File: config.mk
export PLATFORM = asap7
export DESIGN_NAME = uart_in_ep
export DESIGN_NICKNAME = d
export VERILOG_FILES = /design/src/rtl/uart_in_ep.sv
export SDC_FILE = /design/constraint.sdc
export NUM_CORES = 1
export LEC_CHECK = 0
export BUFFER_PORTS_ARGS = -buffer_cell BUFx2_ASAP7_75t_R
export CORE_MARGIN = 1.5
export CORE_UTILIZATION = 40
export CORNER = WC
export CTS_CLUSTER_SIZE = 14
export DETAILED_ROUTE_END_ITERATION = 10
export GPL_ROUTABILITY_DRIVEN = 0
export PLACE_DENSITY = 0.68
export SETUP_SLACK_MARGIN = 15.0
export SYNTH_ARGS = -nofsm -noshare
export SYNTH_HDL_FRONTEND = slang
export SYNTH_SLANG_ARGS = --single-unit
File: constraint.sdc
# times in ps, capacitances in fF
create_clock -name clk -period 1440 [get_ports clk]
set_input_delay 0 -clock clk [delete_from_list [all_inputs] [get_ports clk]]
set_output_delay 0 -clock clk [all_outputs]
set_load 3 [all_outputs]
File: src/rtl/uart_in_ep.sv
// uart_in_ep: device-to-host half of the USB-UART bridge.
// Bytes from the local source are queued in a FIFO and served to the USB core on one
// IN endpoint. Reads are speculative until the core finishes the whole packet; a
// partially taken packet is rewound so its bytes are resent in the next packet.
module uart_in_ep #(
  parameter int EP_NUM     = 2,
  parameter int DEPTH_LOG2 = 6,
  parameter int MAX_PKT    = 64
) (
  input  logic        clk,
  input  logic        rst_n,
  input  logic [7:0]  wr_dat,
  input  logic        wr_val,
  output logic        wr_rdy,
  input  logic        txact,
  input  logic [3:0]  endpt,
  input  logic        txpop,
  output logic        txval,
  output logic        txcork,
  output logic [7:0]  txdat,
  output logic [11:0] txdat_len
);

  localparam int              PW       = DEPTH_LOG2 + 1;
  localparam int              DEPTH    = 1 << DEPTH_LOG2;
  localparam logic [PW-1:0]   FULL_LVL = PW'(DEPTH);
  localparam logic [11:0]     MAX_LEN  = 12'(MAX_PKT);
  localparam logic [3:0]      MY_EP    = 4'(EP_NUM);

  typedef enum logic [1:0] {IDLE, SEND, DONE} state_e;

  state_e        state_q, state_d;
  logic [PW-1:0] wr_ptr_q, wr_ptr_d;
  logic [PW-1:0] rd_cmt_q, rd_cmt_d;
  logic [PW-1:0] rd_spec_q, rd_spec_d;
  logic [11:0]   popped_q, popped_d;
  logic [11:0]   len_q, len_d;
  logic [7:0]    txdat_q, txdat_d;
  logic          txcork_q, txcork_d;
  logic          wr_rdy_q, wr_rdy_d;
  logic          txact_q, txact_d;

  logic [7:0]    mem [DEPTH];

  logic [PW-1:0] level, level_next;
  logic [11:0]   level_len;
  logic          wr_en, txact_rise, txval_c;

  // Next-state logic for the FIFO pointers and the IN packet FSM.
  // NOTE: every signal assigned here gets a default first so no latch is inferred.
  always_comb begin
    level      = wr_ptr_q - rd_cmt_q;
    level_len  = 12'(level);
    wr_en      = wr_val && wr_rdy_q;
    txact_rise = txact && !txact_q;
    txval_c    = (state_q == SEND) && (popped_q < len_q);

    state_d   = state_q;
    wr_ptr_d  = wr_en ? wr_ptr_q + PW'(1) : wr_ptr_q;
    rd_cmt_d  = rd_cmt_q;
    rd_spec_d = rd_spec_q;
    popped_d  = popped_q;
    len_d     = len_q;
    txcork_d  = txcork_q;
    txdat_d   = txdat_q;
    txact_d   = txact;

    case (state_q)
      IDLE: begin
        // Cork tracks the level while idle; the value on the txact rise is what
        // stays frozen for the whole packet.
        txcork_d = (level == '0);
        if (txact_rise && endpt == MY_EP) begin
          len_d     = (level_len > MAX_LEN) ? MAX_LEN : level_len;
          rd_spec_d = rd_cmt_q;
          popped_d  = '0;
          state_d   = SEND;
        end
      end
      SEND: begin
        if (txpop && txval_c) begin
          rd_spec_d = rd_spec_q + PW'(1);
          popped_d  = popped_q + 12'd1;
        end
        if (!txact) state_d = DONE;
      end
      DONE: begin
        // Commit only a fully taken packet; otherwise rewind so nothing is lost.
        if (popped_q == len_q) rd_cmt_d  = rd_spec_q;
        else                   rd_spec_d = rd_cmt_q;
        state_d = IDLE;
      end
      default: state_d = IDLE;
    endcase

    // Present the byte at the next speculative read address while sending.
    if (state_d == SEND) txdat_d = mem[rd_spec_d[DEPTH_LOG2-1:0]];

    // Ready reflects fullness after this cycle's write and commit, so it never lags.
    level_next = wr_ptr_d - rd_cmt_d;
    wr_rdy_d   = (level_next != FULL_LVL);
  end

  // State registers, asynchronously cleared.
  // NOTE: sequential state uses non-blocking assignments only.
  always_ff @(posedge clk or negedge rst_n) begin
    if (!rst_n) begin
      state_q   <= IDLE;
      wr_ptr_q  <= '0;
      rd_cmt_q  <= '0;
      rd_spec_q <= '0;
      popped_q  <= '0;
      len_q     <= '0;
      txdat_q   <= '0;
      txcork_q  <= 1'b1;
      wr_rdy_q  <= 1'b1;
      txact_q   <= 1'b0;
    end else begin
      state_q   <= state_d;
      wr_ptr_q  <= wr_ptr_d;
      rd_cmt_q  <= rd_cmt_d;
      rd_spec_q <= rd_spec_d;
      popped_q  <= popped_d;
      len_q     <= len_d;
      txdat_q   <= txdat_d;
      txcork_q  <= txcork_d;
      wr_rdy_q  <= wr_rdy_d;
      txact_q   <= txact_d;
    end
  end

  // FIFO storage write port.
  // NOTE: the array is not reset; pointers alone define which entries are valid.
  always_ff @(posedge clk) begin
    if (wr_en) mem[wr_ptr_q[DEPTH_LOG2-1:0]] <= wr_dat;
  end

  assign wr_rdy    = wr_rdy_q;
  assign txval     = txval_c;
  assign txcork    = txcork_q;
  assign txdat     = txdat_q;
  assign txdat_len = len_q;

endmodule

File: asap7_excerpts/config.mk
# Excerpt of asap7/config.mk
# The design's config.mk overrides what is set with ?=.
export DONT_USE_CELLS          = *x1p*_ASAP7* *xp*_ASAP7*
export DONT_USE_CELLS          += SDF* ICG*
export IO_PLACER_H             ?= M4
export IO_PLACER_V             ?= M5
export PLACE_DENSITY ?= 0.60
export MIN_ROUTING_LAYER       ?= M2
export MIN_CLK_ROUTING_LAYER   ?= M4
export MAX_ROUTING_LAYER       ?= M7
File: asap7_excerpts/tech.lef
# Excerpt of asap7/lef/asap7_tech_1x_201209.lef
LAYER M1
  TYPE ROUTING ;
  DIRECTION VERTICAL ;
  PITCH 0.036 ;
  WIDTH 0.018 ;
END M1
LAYER M2
  TYPE ROUTING ;
  DIRECTION HORIZONTAL ;
  WIDTH 0.018 ;
  PITCH 0.045 0.036 ;
END M2
LAYER M3
  TYPE ROUTING ;
  DIRECTION VERTICAL ;
  PITCH 0.036 ;
  WIDTH 0.018 ;
END M3
LAYER M4
  TYPE ROUTING ;
  DIRECTION HORIZONTAL ;
  PITCH 0.048 ;
  WIDTH 0.024 ;
END M4
LAYER M5
  TYPE ROUTING ;
  DIRECTION VERTICAL ;
  PITCH 0.048 ;
  WIDTH 0.024 ;
END M5
LAYER M6
  TYPE ROUTING ;
  DIRECTION HORIZONTAL ;
  PITCH 0.064 ;
  WIDTH 0.032 ;
END M6
LAYER M7
  TYPE ROUTING ;
  DIRECTION VERTICAL ;
  PITCH 0.064 ;
  WIDTH 0.032 ;
  TYPE ROUTING ;
  DIRECTION VERTICAL ;
END M7
# Excerpt of asap7/lef/asap7sc7p5t_28_R_1x_220121a.lef
SITE asap7sc7p5t
  CLASS CORE ;
  SIZE 0.054 BY 0.270 ;
END asap7sc7p5t
File: asap7_excerpts/setRC.tcl
# Excerpt of asap7/setRC.tcl
# kohm/um and fF/um, for estimates until the routed wires are extracted.
set_layer_rc -layer M2 -resistance 4.62311E-02 -capacitance 1.84542E-01
set_layer_rc -layer M3 -resistance 3.63251E-02 -capacitance 1.53955E-01
set_layer_rc -layer M4 -resistance 2.03083E-02 -capacitance 1.89434E-01
set_layer_rc -layer M5 -resistance 1.93005E-02 -capacitance 1.71593E-01
set_layer_rc -layer M6 -resistance 1.18619E-02 -capacitance 1.76146E-01
set_layer_rc -layer M7 -resistance 1.25311E-02 -capacitance 1.47030E-01
set_wire_rc -signal -resistance 3.23151E-02 -capacitance 1.73323E-01
set_wire_rc -clock -resistance 5.13971E-02 -capacitance 1.44549E-01
File: asap7_excerpts/cells.lib
/* Parts of the Liberty data used for synthesis and timing (excerpt, values as in the source).
   Cells: for some kinds of gate, the type with the most total area after synthesis of the first
   run. It also covers part of the worst setup path after synthesis of the first run. Some of that
   path's arcs have their delay table, with only the index points near the path's slews and loads.
   Of an arc's conditions, only those that set its delay on the path are kept. All files have the
   units and conditions of the first. Everything else is left out. */
/* asap7/lib/NLDM/asap7sc7p5t_AO_RVT_SS_nldm_211120.lib.gz */
library (asap7sc7p5t_AO_RVT_SS_nldm_211120) {
  delay_model : table_lookup;
  capacitive_load_unit (1,ff);
  leakage_power_unit : "1pW";
  time_unit : "1ps";
  voltage_unit : "1V";
  nom_temperature : 100;
  nom_voltage : 0.63;
  operating_conditions (PVT_0P63V_100C) {
    process : 1;
    temperature : 100;
    voltage : 0.63;
  }
  lu_table_template (delay_template_7x7_x1) {
    variable_1 : input_net_transition;
    variable_2 : total_output_net_capacitance;
  }
  cell (AO21x1_ASAP7_75t_R) {
    area : 0.08748;
    leakage_power () {
      value : 1595.57;
    }
    pin (Y) {
      direction : output;
      function : "(A1 * A2) + (B)";
      max_capacitance : 46.08;
    }
    pin (A1) {
      direction : input;
      capacitance : 0.514506;
      rise_capacitance : 0.514506;
      fall_capacitance : 0.50706;
    }
    pin (A2) {
      direction : input;
      capacitance : 0.528252;
      rise_capacitance : 0.528014;
      fall_capacitance : 0.528252;
    }
    pin (B) {
      direction : input;
      capacitance : 0.529141;
      rise_capacitance : 0.525341;
      fall_capacitance : 0.529141;
    }
  }
  cell (AO221x1_ASAP7_75t_R) {
    area : 0.1458;
    pin (Y) {
      direction : output;
      function : "(A1 * A2) + (B1 * B2) + (C)";
      max_capacitance : 46.08;
      timing () {
        related_pin : "A2";
        timing_sense : positive_unate;
        timing_type : combinational;
        when : "(A1 * B1 * !B2 * !C)";
        cell_fall (delay_template_7x7_x1) {
          index_1 ("10, 20, 40");
          index_2 ("0.72, 1.44, 2.88");
          values ( \
            "45.8792, 51.4081, 60.4842", \
            "48.1024, 53.6493, 62.7112", \
            "52.0013, 57.5661, 66.5606" \
          );
        }
      }
    }
    pin (A1) {
      direction : input;
      capacitance : 0.437155;
      rise_capacitance : 0.434319;
      fall_capacitance : 0.437155;
    }
    pin (A2) {
      direction : input;
      capacitance : 0.404668;
      rise_capacitance : 0.403759;
      fall_capacitance : 0.404668;
    }
    pin (B1) {
      direction : input;
      capacitance : 0.483656;
      rise_capacitance : 0.483545;
      fall_capacitance : 0.483656;
    }
    pin (B2) {
      direction : input;
      capacitance : 0.451061;
      rise_capacitance : 0.451061;
      fall_capacitance : 0.44697;
    }
    pin (C) {
      direction : input;
      capacitance : 0.447895;
      rise_capacitance : 0.443705;
      fall_capacitance : 0.447895;
    }
  }
}
/* asap7/lib/NLDM/asap7sc7p5t_INVBUF_RVT_SS_nldm_220122.lib.gz */
library (asap7sc7p5t_INVBUF_RVT_SS_nldm_211120) {
  lu_table_template (delay_template_7x7_x1) {
    variable_1 : input_net_transition;
    variable_2 : total_output_net_capacitance;
  }
  cell (BUFx2_ASAP7_75t_R) {
    area : 0.0729;
    leakage_power () {
      value : 1885.9;
    }
    pin (Y) {
      direction : output;
      function : "A";
      max_capacitance : 92.16;
    }
    pin (A) {
      direction : input;
      capacitance : 0.5065;
      rise_capacitance : 0.5065;
      fall_capacitance : 0.506375;
    }
  }
  cell (BUFx6f_ASAP7_75t_R) {
    area : 0.1458;
    pin (Y) {
      direction : output;
      function : "A";
      max_capacitance : 184.32;
      timing () {
        related_pin : "A";
        timing_sense : positive_unate;
        timing_type : combinational;
        cell_fall (delay_template_7x7_x1) {
          index_1 ("10, 20, 40");
          index_2 ("2.88, 5.76");
          values ( \
            "25.3251, 28.6431", \
            "28.8082, 32.1925", \
            "35.6888, 39.0962" \
          );
        }
      }
    }
    pin (A) {
      direction : input;
      capacitance : 1.11924;
      rise_capacitance : 1.11924;
      fall_capacitance : 1.11802;
    }
  }
  cell (INVx2_ASAP7_75t_R) {
    area : 0.05832;
    pin (Y) {
      direction : output;
      function : "!A";
      max_capacitance : 92.16;
      timing () {
        related_pin : "A";
        timing_sense : negative_unate;
        timing_type : combinational;
        cell_fall (delay_template_7x7_x1) {
          index_1 ("20, 40, 80");
          index_2 ("1.44, 2.88");
          values ( \
            "12.669, 16.7959", \
            "17.0873, 22.8326", \
            "23.0666, 31.2309" \
          );
        }
      }
    }
    pin (A) {
      direction : input;
      capacitance : 1.10936;
      rise_capacitance : 1.10936;
      fall_capacitance : 1.10765;
    }
  }
}
/* asap7/lib/NLDM/asap7sc7p5t_OA_RVT_SS_nldm_211120.lib.gz */
library (asap7sc7p5t_OA_RVT_SS_nldm_211120) {
  lu_table_template (delay_template_7x7_x1) {
    variable_1 : input_net_transition;
    variable_2 : total_output_net_capacitance;
  }
  cell (OA211x2_ASAP7_75t_R) {
    area : 0.11664;
    pin (Y) {
      direction : output;
      function : "(A1 * B * C) + (A2 * B * C)";
      max_capacitance : 92.16;
      timing () {
        related_pin : "B";
        timing_sense : positive_unate;
        timing_type : combinational;
        when : "(A1 * A2 * C)";
        cell_fall (delay_template_7x7_x1) {
          index_1 ("10, 20");
          index_2 ("1.44, 2.88");
          values ( \
            "54.3689, 60.5942", \
            "57.5715, 63.7942" \
          );
        }
      }
    }
    pin (A1) {
      direction : input;
      capacitance : 0.452518;
      rise_capacitance : 0.450054;
      fall_capacitance : 0.452518;
    }
    pin (A2) {
      direction : input;
      capacitance : 0.481403;
      rise_capacitance : 0.481403;
      fall_capacitance : 0.480953;
    }
    pin (B) {
      direction : input;
      capacitance : 0.364942;
      rise_capacitance : 0.364942;
      fall_capacitance : 0.359935;
    }
    pin (C) {
      direction : input;
      capacitance : 0.375156;
      rise_capacitance : 0.375156;
      fall_capacitance : 0.368269;
    }
  }
}
/* asap7/lib/NLDM/asap7sc7p5t_SEQ_RVT_SS_nldm_220123.lib */
library (asap7sc7p5t_SEQ_RVT_SS_nldm_220123) {
  lu_table_template (delay_template_7x7) {
    variable_1 : input_net_transition;
    variable_2 : total_output_net_capacitance;
  }
  cell (DFFASRHQNx1_ASAP7_75t_R) {
    area : 0.37908;
    pin (QN) {
      direction : output;
      function : "IQN";
      max_capacitance : 46.08;
      timing () {
        related_pin : "CLK";
        timing_sense : non_unate;
        timing_type : rising_edge;
        cell_rise (delay_template_7x7) {
          index_1 ("5, 10");
          index_2 ("2.88, 5.76");
          values ( \
            "97.0244, 119.339", \
            "98.8772, 121.191" \
          );
        }
      }
    }
    pin (CLK) {
      direction : input;
      capacitance : 0.433982;
      rise_capacitance : 0.433982;
      fall_capacitance : 0.433396;
    }
    pin (D) {
      direction : input;
      capacitance : 0.527811;
      rise_capacitance : 0.527811;
      fall_capacitance : 0.521693;
    }
    pin (RESETN) {
      direction : input;
      capacitance : 0.704025;
      rise_capacitance : 0.704025;
      fall_capacitance : 0.701066;
    }
    pin (SETN) {
      direction : input;
      capacitance : 1.02641;
      rise_capacitance : 1.02641;
      fall_capacitance : 1.0259;
    }
    ff (IQN,IQNN) {
      clear : "!SETN";
      clocked_on : "CLK";
      next_state : "!D";
      preset : "!RESETN";
    }
  }
  cell (DFFHQNx1_ASAP7_75t_R) {
    area : 0.2916;
    leakage_power () {
      value : 3148.24;
    }
    pin (QN) {
      direction : output;
      function : "IQN";
      max_capacitance : 46.08;
    }
    pin (CLK) {
      direction : input;
      capacitance : 0.446638;
      rise_capacitance : 0.446567;
      fall_capacitance : 0.446638;
    }
    pin (D) {
      direction : input;
      capacitance : 0.524726;
      rise_capacitance : 0.524726;
      fall_capacitance : 0.518657;
    }
    ff (IQN,IQNN) {
      clocked_on : "CLK";
      next_state : "!D";
    }
  }
}
/* asap7/lib/NLDM/asap7sc7p5t_SIMPLE_RVT_SS_nldm_211120.lib.gz */
library (asap7sc7p5t_SIMPLE_RVT_SS_nldm_211120) {
  lu_table_template (delay_template_7x7_x1) {
    variable_1 : input_net_transition;
    variable_2 : total_output_net_capacitance;
  }
  cell (AND2x2_ASAP7_75t_R) {
    area : 0.08748;
    leakage_power () {
      value : 2258.46;
    }
    pin (Y) {
      direction : output;
      function : "(A * B)";
      max_capacitance : 92.16;
      timing () {
        related_pin : "B";
        timing_sense : positive_unate;
        timing_type : combinational;
        cell_fall (delay_template_7x7_x1) {
          index_1 ("5, 10, 20, 40");
          index_2 ("1.44, 2.88");
          values ( \
            "28.4799, 33.1928", \
            "30.1334, 34.8366", \
            "33.7086, 38.4094", \
            "40.9098, 45.5245" \
          );
        }
      }
    }
    pin (A) {
      direction : input;
      capacitance : 0.447496;
      rise_capacitance : 0.447496;
      fall_capacitance : 0.437154;
    }
    pin (B) {
      direction : input;
      capacitance : 0.490388;
      rise_capacitance : 0.489888;
      fall_capacitance : 0.490388;
    }
  }
  cell (NOR2x1_ASAP7_75t_R) {
    area : 0.08748;
    leakage_power () {
      value : 1352.53;
    }
    pin (Y) {
      direction : output;
      function : "(!A * !B)";
      max_capacitance : 46.08;
    }
    pin (A) {
      direction : input;
      capacitance : 0.940205;
      rise_capacitance : 0.913092;
      fall_capacitance : 0.940205;
    }
    pin (B) {
      direction : input;
      capacitance : 0.955654;
      rise_capacitance : 0.955654;
      fall_capacitance : 0.953931;
    }
  }
}
Cells and area after synthesis of the first run, for the excerpt's cell types
Instances and area: DFFHQNx1 (number 512, area 149.299 um^2); NOR2x1 (number 512, area 44.790 um^2); AO21x1 (number 495, area 43.303 um^2); AO221x1 (number 210, area 30.618 um^2); AND2x2 (number 246, area 21.520 um^2); BUFx2 (number 283, area 20.631 um^2); DFFASRHQNx1 (number 53, area 20.091 um^2); OA211x2 (number 28, area 3.266 um^2); BUFx6f (number 3, area 0.437 um^2); INVx2 (number 3, area 0.175 um^2); other types (36) (number 573, area 59.078 um^2); total (number 2918, area 393.208 um^2).

Worst setup path after synthesis of the first run, arc by arc
Ideal clock, no wire load.

Path kind: register -> register. Launch clock arrival: 0.0 ps.

Arcs: DFFASRHQNx1 (pins CLK->QN, edge in and out rise->rise, input slew 0.0 ps, fanout 5, load 4.16 fF, arc delay 105.1 ps); XNOR2x2 (pins B->Y, edge in and out rise->fall, input slew 79.4 ps, fanout 2, load 1.01 fF, arc delay 67.3 ps); AND2x2 (pins B->Y, edge in and out fall->fall, input slew 17.8 ps, fanout 1, load 0.38 fF, arc delay 29.4 ps); AO32x1 (pins A2->Y, edge in and out fall->fall, input slew 10.5 ps, fanout 4, load 2.36 fF, arc delay 54.1 ps); AO221x1 (pins A2->Y, edge in and out fall->fall, input slew 34.3 ps, fanout 1, load 0.51 fF, arc delay 49.2 ps); BUFx2 (pins A->Y, edge in and out fall->fall, input slew 17.1 ps, fanout 7, load 4.47 fF, arc delay 40.9 ps); OA21x2 (pins A1->Y, edge in and out fall->fall, input slew 29.4 ps, fanout 2, load 1.81 fF, arc delay 43.5 ps); AOI21x1 (pins A2->Y, edge in and out fall->rise, input slew 19.8 ps, fanout 7, load 4.57 fF, arc delay 43.4 ps); INVx2 (pins A->Y, edge in and out rise->fall, input slew 76.6 ps, fanout 4, load 2.64 fF, arc delay 29.2 ps); BUFx6f (pins A->Y, edge in and out fall->fall, input slew 30.9 ps, fanout 10, load 5.68 fF, arc delay 35.9 ps); BUFx6f (pins A->Y, edge in and out fall->fall, input slew 17.2 ps, fanout 10, load 3.69 fF, arc delay 28.8 ps); OA211x2 (pins B->Y, edge in and out fall->fall, input slew 13.6 ps, fanout 1, load 0.51 fF, arc delay 51.5 ps); OR4x1 (pins B->Y, edge in and out fall->fall, input slew 19.7 ps, fanout 1, load 0.37 fF, arc delay 53.1 ps); OA211x2 (pins C->Y, edge in and out fall->fall, input slew 18.7 ps, fanout 1, load 0.45 fF, arc delay 55.5 ps); OA211x2 (pins A1->Y, edge in and out fall->fall, input slew 19.4 ps, fanout 1, load 0.78 fF, arc delay 49.3 ps); AOI221x1 (pins B2->Y, edge in and out fall->rise, input slew 21.1 ps, fanout 1, load 0.53 fF, arc delay 22.0 ps).

Arrival time: 758.2 ps. Data required time: 1399.1 ps. Slack: 640.9 ps.

==> results of run 1 <==
## worst max-delay path: cells and delay by family, from the launching register on
kind	cells	cell delay [ps]
AO/OA/AOI/OAI	5	190
XOR/XNOR	1	51
buffers and inverters	3	286
flip-flops	1	130
AND/OR/NAND/NOR	5	329
## worst paths after layout
check | from | to | slack, ps | cells past startpoint
setup / recovery | popped_q[3] | txdat[7] | 363 | 14
hold / removal | endpt[2] | rd_spec_q[6] | 3 | 4
setup reg to reg | popped_q[3] | txdat[7] | 363 | 14
hold reg to reg | txcork | txcork | 83 | 1
max in group asynchronous | rst_n | wr_rdy | 1322 | 5
min in group asynchronous | rst_n | rd_cmt_q[6] | 6 | 5
## what timing repair did
item | in CTS | in global routing
setup buffers | 0 | 0
hold buffers | 43 | 0
hold endpoints to repair | 300 | 0
## layout by cell type (no fill, tap or decap), types with 28 or more instances in the layout
master,count
INVx1,59
OA21x2,68
BUFx16f,42
OA211x2,28
DFFASRHQNx1,53
DFFHQNx1,512
BUFx2,103
NAND2x1,51
AO21x1,495
TIEHIx1,53
OR3x1,52
AND3x1,127
OR4x1,48
AND2x2,246
AO221x1,210
NOR2x1,512
## power breakdown
part           switching [mW]  internal (mW)
logic                   0.183          0.300
registers               0.113          0.666
clock network           0.133          0.173
## layout make-up
type	count	area [um2]	area share, %
Multi-Input combinational cell	2000	199.7	49.05
Sequential cell	565	169.4	41.61
Clock buffer	59	15.22	3.739
Timing Repair Buffer	108	8.442	2.074
Tap cell	288	8.398	2.063
Inverter	63	2.916	0.7163
Tie cell	58	2.537	0.6232
Clock inverter	2	0.4957	0.1218
## stage by stage
step	setup WS, ps	instances
after global routing	338.5	3143
after floorplan	640.9	2974
after CTS	386.6	3143
final	362.6	3143
after detailed placement	400.3	3039
after global placement	407.5	3039
## cells by family (layout without fill, tap and decap cells)
family                     Yosys count  count (layout)  share of synthesized area [%]
AOI/OAI and AO/OA                  880             880                          24.79
xor gates and xnor gates            25              25                          1.023
adders and majority gates            5               5                         0.2596
buffers and inverters              351             232                          6.114
DFF                                565             565                          43.08
other                                2              58                        0.02225
and+or+nand+nor                   1090            1090                          24.71
## per-layer routing
layer	part of all wire (%)	vias up	GRT usage (%)
M2	39	15038	24.02
M5	1.5	6	1.154
M1	-	9977	-
M7	0	-	0
M4	14	152	2.783
M3	45	2074	17.47
M6	0.010	0	0
## registers in the layout (all words and copies together) (netlist names)
register and count:
wr_rdy 1, txcork 1, txact_q 1, state_q 2, rd_cmt_q 7, txdat_len 7, mem 512, wr_ptr_q 7
popped_q 12, txdat 8, rd_spec_q 7
==> metrics.yaml, run 1 <==
status:
  status: "finished, final reports clean"
grt:
  grt_max_degree: 115
  grt_pass1_wl_um: 13990
  grt_pass1_vias: 23084
  grt-ovfl-total: 0
  grt_usage_pct: 9.285
pwr:
  peakVddDrop_v: 0.001216
  power_density_nw_per_um2: 3864
  p_leak_nw: 4447
  finalPower_mw: 1.573
setup_path:
  cpPeakStageDelay_ps: 130
  slowest_stage: "DFFASRHQNx1"
  critPathCaptureType: "flop"
  critical_path.cell_chain: "XNOR2x1 > AND4x1 > AND5x1 > AOI21x1 > AOI22x1 > BUFx2 > OR3x1 > INVx5 > BUFx3 > AND3x1 > OR4x1 > OA211x2 > OA211x2 > AOI221x1"
  crit_path_start_kind: "flop"
  cp.required_ps: 1536
  crit_path_max_fanout: 83
  setup.worst_path.class: "flop to flop"
  crit_top_cell: "OA211x2"
  critPathArrivalTime_ps: 1173
synthesis:
  yosys-top-cells-area: "DFFHQNx1 (38%), NOR2x1 (11%), AO21x1 (11%)"
  syn_avg_cell_area_um2: 0.1348
  synth_top_area_share_pct: 37.97
  async_flop_share_pct: 9.381
  yosysSeqAreaShare_pct: 43.08
  ys_top_cells_by_count: "DFFHQNx1 (512), NOR2x1 (512), AO21x1 (495)"
  ys.warnings.count: 1
  yosysUniqueCellTypes: 46
  post-synth-top-area-cell: "DFFHQNx1"
  synth_area_um2: 393.2
  synth_flop_cell: "DFFHQNx1"
  ys_seq_elements: 565
  syn_inst: 2918
die:
  ios: 40
  die_x_um: 34.35
  die-area_um2: 1180
  row_count: 115
  start_util_pct: 40.43
  coreArea_um2: 972.5
  die_height_um: 34.35
detailed_routing:
  remaining_drc_errors: 0
  wl_m2_um: 3744
  drtIter0Drc: 914
  m3_length_um: 4325
  drt_first_pass_iters: 5
  vias: 27247
  wl_per_cell_um: 3.038
  avgViaCountPerCell: 8.669
  dr_wl_m4_um: 1333
  ant_nets: 0
  drt_wl_total_um: 9547
clock_tree:
  cts_made_buffers: 46
  path_clk_slew_ps: 19
  cts_buffer_depth: 3
  clk_latency_ps: 144
  cts_tree: "built"
  clock-sinks: 565
  cts_root_buffer: "BUFx8"
  ctsHtreeMaxLevel: 2
cells_and_area:
  nFillCells: 4546
  drive_gt1_share_pct: 20.98
  area_growth_pct: 3.530
  n_antenna_cell: 0
  fin_area_um2: 407.1
  nNetsFinal: 2864
  utilization_pct: 41.86
timing:
  finClkSkew_ps: 14.34
  slew_headroom_pct: 12.48
  report.final.slew_viol_count: 0
  setup_violations: 0
  max_freq_mhz: 928.2
  rsz0062_at_grt: "no"
  post-route-period-util_pct: 74.82
  setup_tns_ps: 0
  tightest_slew_ps: 280.1
  fin_hold_ws_ps: 3.219
  min_period_ps: 1077
  finalHoldViolations: 0
place:
  dp_hpwl_um: 5829
  dpl_cell_area_um2: 388.2
  io_buffers: 34
flow_run:
  drv_cap: 0
worst_hold_path:
  hold_class: "input pin to flop"
No activity file was read; power rests on OpenSTA's default activity.
==> run 2: changes to the inputs <==
--- a/config.mk
+++ b/config.mk
@@ -12,7 +12,7 @@
 export CTS_CLUSTER_SIZE = 14
 export DETAILED_ROUTE_END_ITERATION = 10
 export GPL_ROUTABILITY_DRIVEN = 0
-export PLACE_DENSITY = 0.68
+export PLACE_DENSITY = 0.7
 export SETUP_SLACK_MARGIN = 15.0
 export SYNTH_ARGS = -nofsm -noshare
 export SYNTH_HDL_FRONTEND = slang
==> constraint.sdc (replaced) <==
# times in ps, capacitances in fF
create_clock -name clk -period 950 [get_ports clk]
set_input_delay 0 -clock clk [delete_from_list [all_inputs] [get_ports clk]]
set_output_delay 0 -clock clk [all_outputs]
set_load 3 [all_outputs]
==> run 2 against run 1 <==
Net effect: fmax is 21% higher; clock skew rose by 3.5 ps; die area unchanged; via count decreased by 1.8%; sequential share of layout area shrank 0.30 points; combinational power grew 52%; sequential cell count did not move; highest routed layer is now M7; global-route usage decreased by 0.23 points; hold slack better by 5.8 ps; largest power group unchanged.
==> metrics.yaml, run 2 (same netlist as run 1, synthesis figures left out) <==
detailed_routing:
  drt_wl_total_um: 9275
  avgViaCountPerCell: 8.432
  remaining_drc_errors: 0
  vias: 26746
  drt_first_pass_iters: 5
  drtIter0Drc: 893
  m3_length_um: 4241
  ant_nets: 0
  dr_wl_m4_um: 1302
  wl_m2_um: 3584
  wl_per_cell_um: 2.924
cells_and_area:
  area_growth_pct: 4.290
  drive_gt1_share_pct: 21.78
  seqCellArea_um2: 169.4
  largest_reg_flops: 512
  nFillCells: 4564
  nNetsFinal: 2895
  multi_input_comb_area_um2: 199.7
  n_antenna_cell: 0
  final_cell_mix: "NOR2x1 (512), DFFHQNx1 (512), AO21x1 (495)"
die:
  start_util_pct: 40.43
  die_x_um: 34.35
  ios: 40
  coreArea_um2: 972.5
  die_height_um: 34.35
  die-area_um2: 1180
  row_count: 115
clock_tree:
  path_clk_slew_ps: 20
  cts_root_buffer: "BUFx8"
  cts_tree: "built"
  ctsHtreeMaxLevel: 2
  clk_latency_ps: 149
  cts_buffer_depth: 3
  cts_setup_buffers: 0
  clock-sinks: 565
  cts_made_buffers: 46
  ctsHoldBuffers: 54
flow_run:
  drv_cap: 0
worst_hold_path:
  hp-start: "wr_dat[7]"
  hold_class: "input pin to flop"
  whs_path_depth: 5
  worst_hold_path.endpoint: "mem[46][7]"
timing:
  tightest_slew_ps: 253.6
  finClkSkew_ps: 17.83
  setup_tns_ps: 0
  min_period_ps: 891.3
  rsz0062_at_grt: "no"
  finalHoldViolations: 0
  slew_headroom_pct: 20.77
  setup_violations: 0
  fin_ws_ps: 58.66
  post-route-period-util_pct: 93.82
  max_freq_mhz: 1122
  report.final.slew_viol_count: 0
setup_path:
  reg2reg_to: "txdat[7]"
  critPathArrivalTime_ps: 990
  r2r_slack_ps: 59
  cp.required_ps: 1049
  critPathCaptureType: "flop"
  crit_path_max_fanout: 33
  crit_path_start_kind: "flop"
  setup.worst_path.class: "flop to flop"
  r2r-start: "popped_q[2]"
  worst-r2r-cell-count: 13
status:
  status: "finished, final reports clean"
pwr:
  p_sw_uw: 659.0
  clockPowerShare_pct: 19.4
  combPwrFrac_pct: 30.9
  power.internal_mw: 1.723
  switching_share_pct: 27.62
  peakVddDrop_v: 0.001951
  seqPwrFrac_pct: 49.7
  power_density_nw_per_um2: 5819
  p_leak_nw: 4531
grt:
  grt_pass1_wl_um: 13640
  grt_max_degree: 90
  grt_pass1_vias: 22728
  grt-ovfl-total: 0
  grt_usage_pct: 9.059
place:
  io_buffers: 34
  pre_cts_slack_ps: 86.34
  dp_hpwl_um: 5776
## run 2: cell count changes in the layout (fill, tap and decap cells not counted), sizes merged
cell / before / now
BUF: 167 / 194
CKINVDC: 1 / 2
INV: 64 / 65
## run 2: per-stage QoR
| step | cells | hold WS, ps | utilization (%) | power, mW | instance area, um2 |
|---|---|---|---|---|---|
| 6_report | 3172 | 8.971 | 42.17 | 2.386 | 410.1 |
| 3_5_place_dp | 3059 | 11.45 | 40.13 | 1.924 | 390.2 |
| 3_3_place_gp | 3059 | 11.31 | 40.13 | 1.919 | 390.2 |
| 2_1_floorplan | 2974 | -42.84 | - | 1.835 | 395.7 |
| 4_1_cts | 3172 | 2.190 | 42.17 | 2.383 | 410.1 |
| 5_1_grt | 3172 | 5.840 | 42.17 | 2.455 | 410.1 |
## run 2: worst max-delay path by stage
stage	from	to	slack [ps]	cells past startpoint
after floorplan	popped_q[2]	txdat[7]	151	15
after global placement	popped_q[2]	txdat[7]	91	13
after detailed placement	popped_q[2]	txdat[7]	86	13
after CTS	popped_q[2]	txdat[7]	71	13
after global routing	popped_q[2]	txdat[7]	44	13
final	popped_q[2]	txdat[7]	59	13
## run 2: layout make-up
type                    instances  area share (%)
tie cells                      58          0.6186
well taps                     288           2.048
clock inverters                 4          0.2489
repair buffers                139           2.791
inverters                      63          0.7111
flip-flops and latches        565           41.31
multi-input cells            2000           48.70
clock buffers                  55           3.580
## run 2: critical path: stages, from the launching register on
cell	delay (ps)
DFFASRHQNx1	116
XNOR2x2	69
AND2x2	30
AO32x1	58
AO221x1	82
OA21x2	52
AOI21x1	39
BUFx2	108
NAND2x1	28
BUFx2	65
OA31x2	46
OA211x2	55
OA211x2	51
AOI221x1	24
## run 2: metal layers
layer | up-vias | GRT usage, % | share of wire, %
M1 | 10037 | - | -
M2 | 14588 | 23.13 | 39
M3 | 1969 | 17.10 | 46
M4 | 148 | 2.819 | 14
M5 | 2 | 1.247 | 1.5
M6 | 2 | 0 | 0
M7 | - | 0.02809 | 0.032
## run 2: power groups by stage
stage	Sequential, mW	Clock, mW	Combinational [mW]
finish	1.19	0.462	0.739
global route	1.20	0.482	0.773
CTS	1.18	0.464	0.734
detailed placement	1.20	0	0.725
global placement	1.20	0	0.719
floorplan	1.17	0	0.663
==> run 3: changes to the inputs <==
--- a/config.mk
+++ b/config.mk
@@ -13,6 +13,7 @@
 export DETAILED_ROUTE_END_ITERATION = 10
 export GPL_ROUTABILITY_DRIVEN = 0
 export PLACE_DENSITY = 0.7
+export REMOVE_ABC_BUFFERS = 1
 export SETUP_SLACK_MARGIN = 15.0
 export SYNTH_ARGS = -nofsm -noshare
 export SYNTH_HDL_FRONTEND = slang
==> run 3 against run 2 <==
Net effect: via count hardly changed; sequential cell count is the same; count of clock-buffer cells in the layout increased by 2; design area fell by 0.29%; power down 0.74%.
==> metrics.yaml, run 3 (same netlist as run 1, synthesis figures left out) <==
status:
  status: "finished, final reports clean"
pwr:
  clockPowerShare_pct: 19.4
  p_leak_nw: 4501
  combPwrFrac_pct: 30.6
  finalPower_mw: 2.369
  power.internal_mw: 1.720
  switching_share_pct: 27.20
  peakVddDrop_v: 0.001751
  p_sw_uw: 644.3
  power_density_nw_per_um2: 5793
  seqPwrFrac_pct: 50.1
setup_path:
  cpPeakStageDelay_ps: 146
  crit_path_max_fanout: 33
  crit_start: "popped_q[2]"
  crit_path_start_kind: "flop"
  critical_path.cell_chain: "XNOR2x2 > AND4x1 > AND4x1 > AOI211x1 > OAI22x1 > AOI21x1 > BUFx2 > NAND2x1 > OA31x2 > OA211x2 > OA211x2 > AOI221x1"
  r2r-start: "popped_q[2]"
  slowest_stage: "NAND2x1"
  cp.required_ps: 1066
  critPathCaptureType: "flop"
  setup.worst_path.class: "flop to flop"
  critPathArrivalTime_ps: 1034
cells_and_area:
  nNetsFinal: 2885
  largest_reg_flops: 512
  n_antenna_cell: 0
  area_growth_pct: 3.990
  drive_gt1_share_pct: 21.50
  final_cell_mix: "NOR2x1 (512), DFFHQNx1 (512), AO21x1 (495)"
grt:
  grt_usage_pct: 8.801
  grt_pass1_vias: 22906
  grt-ovfl-total: 0
  grt_pass1_wl_um: 13440
  grt_max_degree: 98
die:
  ios: 40
  die-area_um2: 1180
  die_x_um: 34.35
  row_count: 115
  die_height_um: 34.35
  start_util_pct: 40.43
  coreArea_um2: 972.5
detailed_routing:
  wl_per_cell_um: 2.853
  avgViaCountPerCell: 8.455
  drt_first_pass_iters: 5
  ant_nets: 0
  vias: 26735
  m3_length_um: 4354
  remaining_drc_errors: 0
  drt_wl_total_um: 9020
  drtIter0Drc: 928
  dr_wl_m4_um: 945
  wl_m2_um: 3534
clock_tree:
  clk_latency_ps: 143
  cts_setup_buffers: 0
  cts_buffer_depth: 3
  cts_tree: "built"
  path_clk_slew_ps: 20
  cts_made_buffers: 46
  cts_root_buffer: "BUFx8"
  clock-sinks: 565
  ctsHtreeMaxLevel: 2
flow_run:
  drv_cap: 0
worst_hold_path:
  hold_class: "input pin to flop"
  hp-start: "wr_dat[7]"
timing:
  report.final.slew_viol_count: 0
  finalHoldViolations: 0
  tightest_slew_ps: 284.9
  rsz0062_at_grt: "no"
  setup_violations: 0
  finClkSkew_ps: 15.64
  post-route-period-util_pct: 96.61
  max_freq_mhz: 1090
  slew_headroom_pct: 10.98
  fin_ws_ps: 32.19
  min_period_ps: 917.8
place:
  dp_hpwl_um: 5496
  pre_cts_slack_ps: 70.44
  io_buffers: 34
[run 3: cell count changes in the layout (fill, tap and decap cells not counted)]
cell / change
BUFx2: -5
INVx8: -2
BUFx5: -1
BUFx3: +2
BUFx6f: -4
[run 3: worst paths after layout]
kind                                to  slack [ps]  cells after the start
max in group asynchronous       txcork         831                      6
max                           txdat[7]          32                     12
min in group asynchronous  popped_q[7]          13                      6
max reg2reg                   txdat[7]          32                     12
min reg2reg                     txcork          84                      1
min                         mem[58][7]           4                      4
[run 3: critical path, delay by kind of cell (launching register included)]
family	cells	cell delay, ps
xor+xnor	1	59
simple gates	3	280
flops	1	121
compound gates	7	323
buf+inv	1	93
[run 3: routing by layer]
metal	track usage [%]	vias to the layer above	part of all wire [%]
M1	-	10018	-
M5	1.453	0	2.1
M7	0	-	0
M2	21.59	14921	39
M4	2.012	147	10
M6	0	0	0
M3	17.73	1649	48
[run 3: per-stage QoR]
step / instance area (um2) / TNS (ps) / hold slack, ps / util [%] / instances
4_1_cts: 408.9 / 0 / 0.6337 / 42.05 / 3162
2_1_floorplan: 374.4 / -7298 / -42.84 / - / 2686
6_report: 408.9 / 0 / 4.454 / 42.05 / 3162
3_5_place_dp: 389.8 / 0 / 11.15 / 40.09 / 3057
3_3_place_gp: 389.8 / 0 / 10.79 / 40.09 / 3057
5_1_grt: 408.9 / 0 / 3.248 / 42.05 / 3162
[run 3: repair_timing]
| item | CTS | global route |
|---|---|---|
| endpoints found under the setup margin | 0 | 0 |
| endpoints found under the hold margin | 349 | 0 |
| hold buffers | 46 | 0 |
[run 3: area by class of cell]
cell class	instances	area (um2)
clock buffers	57	14.83
clock inverters	2	0.7290
fillers	4450	563.6
inverters	63	2.916
multi-input cells	2000	199.7
flip-flops and latches	565	169.4
well taps	288	8.398
tie cells	58	2.537
repair buffers	129	10.41
[run 3: power by group through the flow]
stage | Sequential, mW | Clock [mW] | Combinational [mW]
floorplan | 1.18 | 0 | 0.640
global placement | 1.20 | 0 | 0.707
detailed placement | 1.20 | 0 | 0.713
CTS | 1.18 | 0.461 | 0.721
global route | 1.20 | 0.478 | 0.760
finish | 1.19 | 0.459 | 0.724
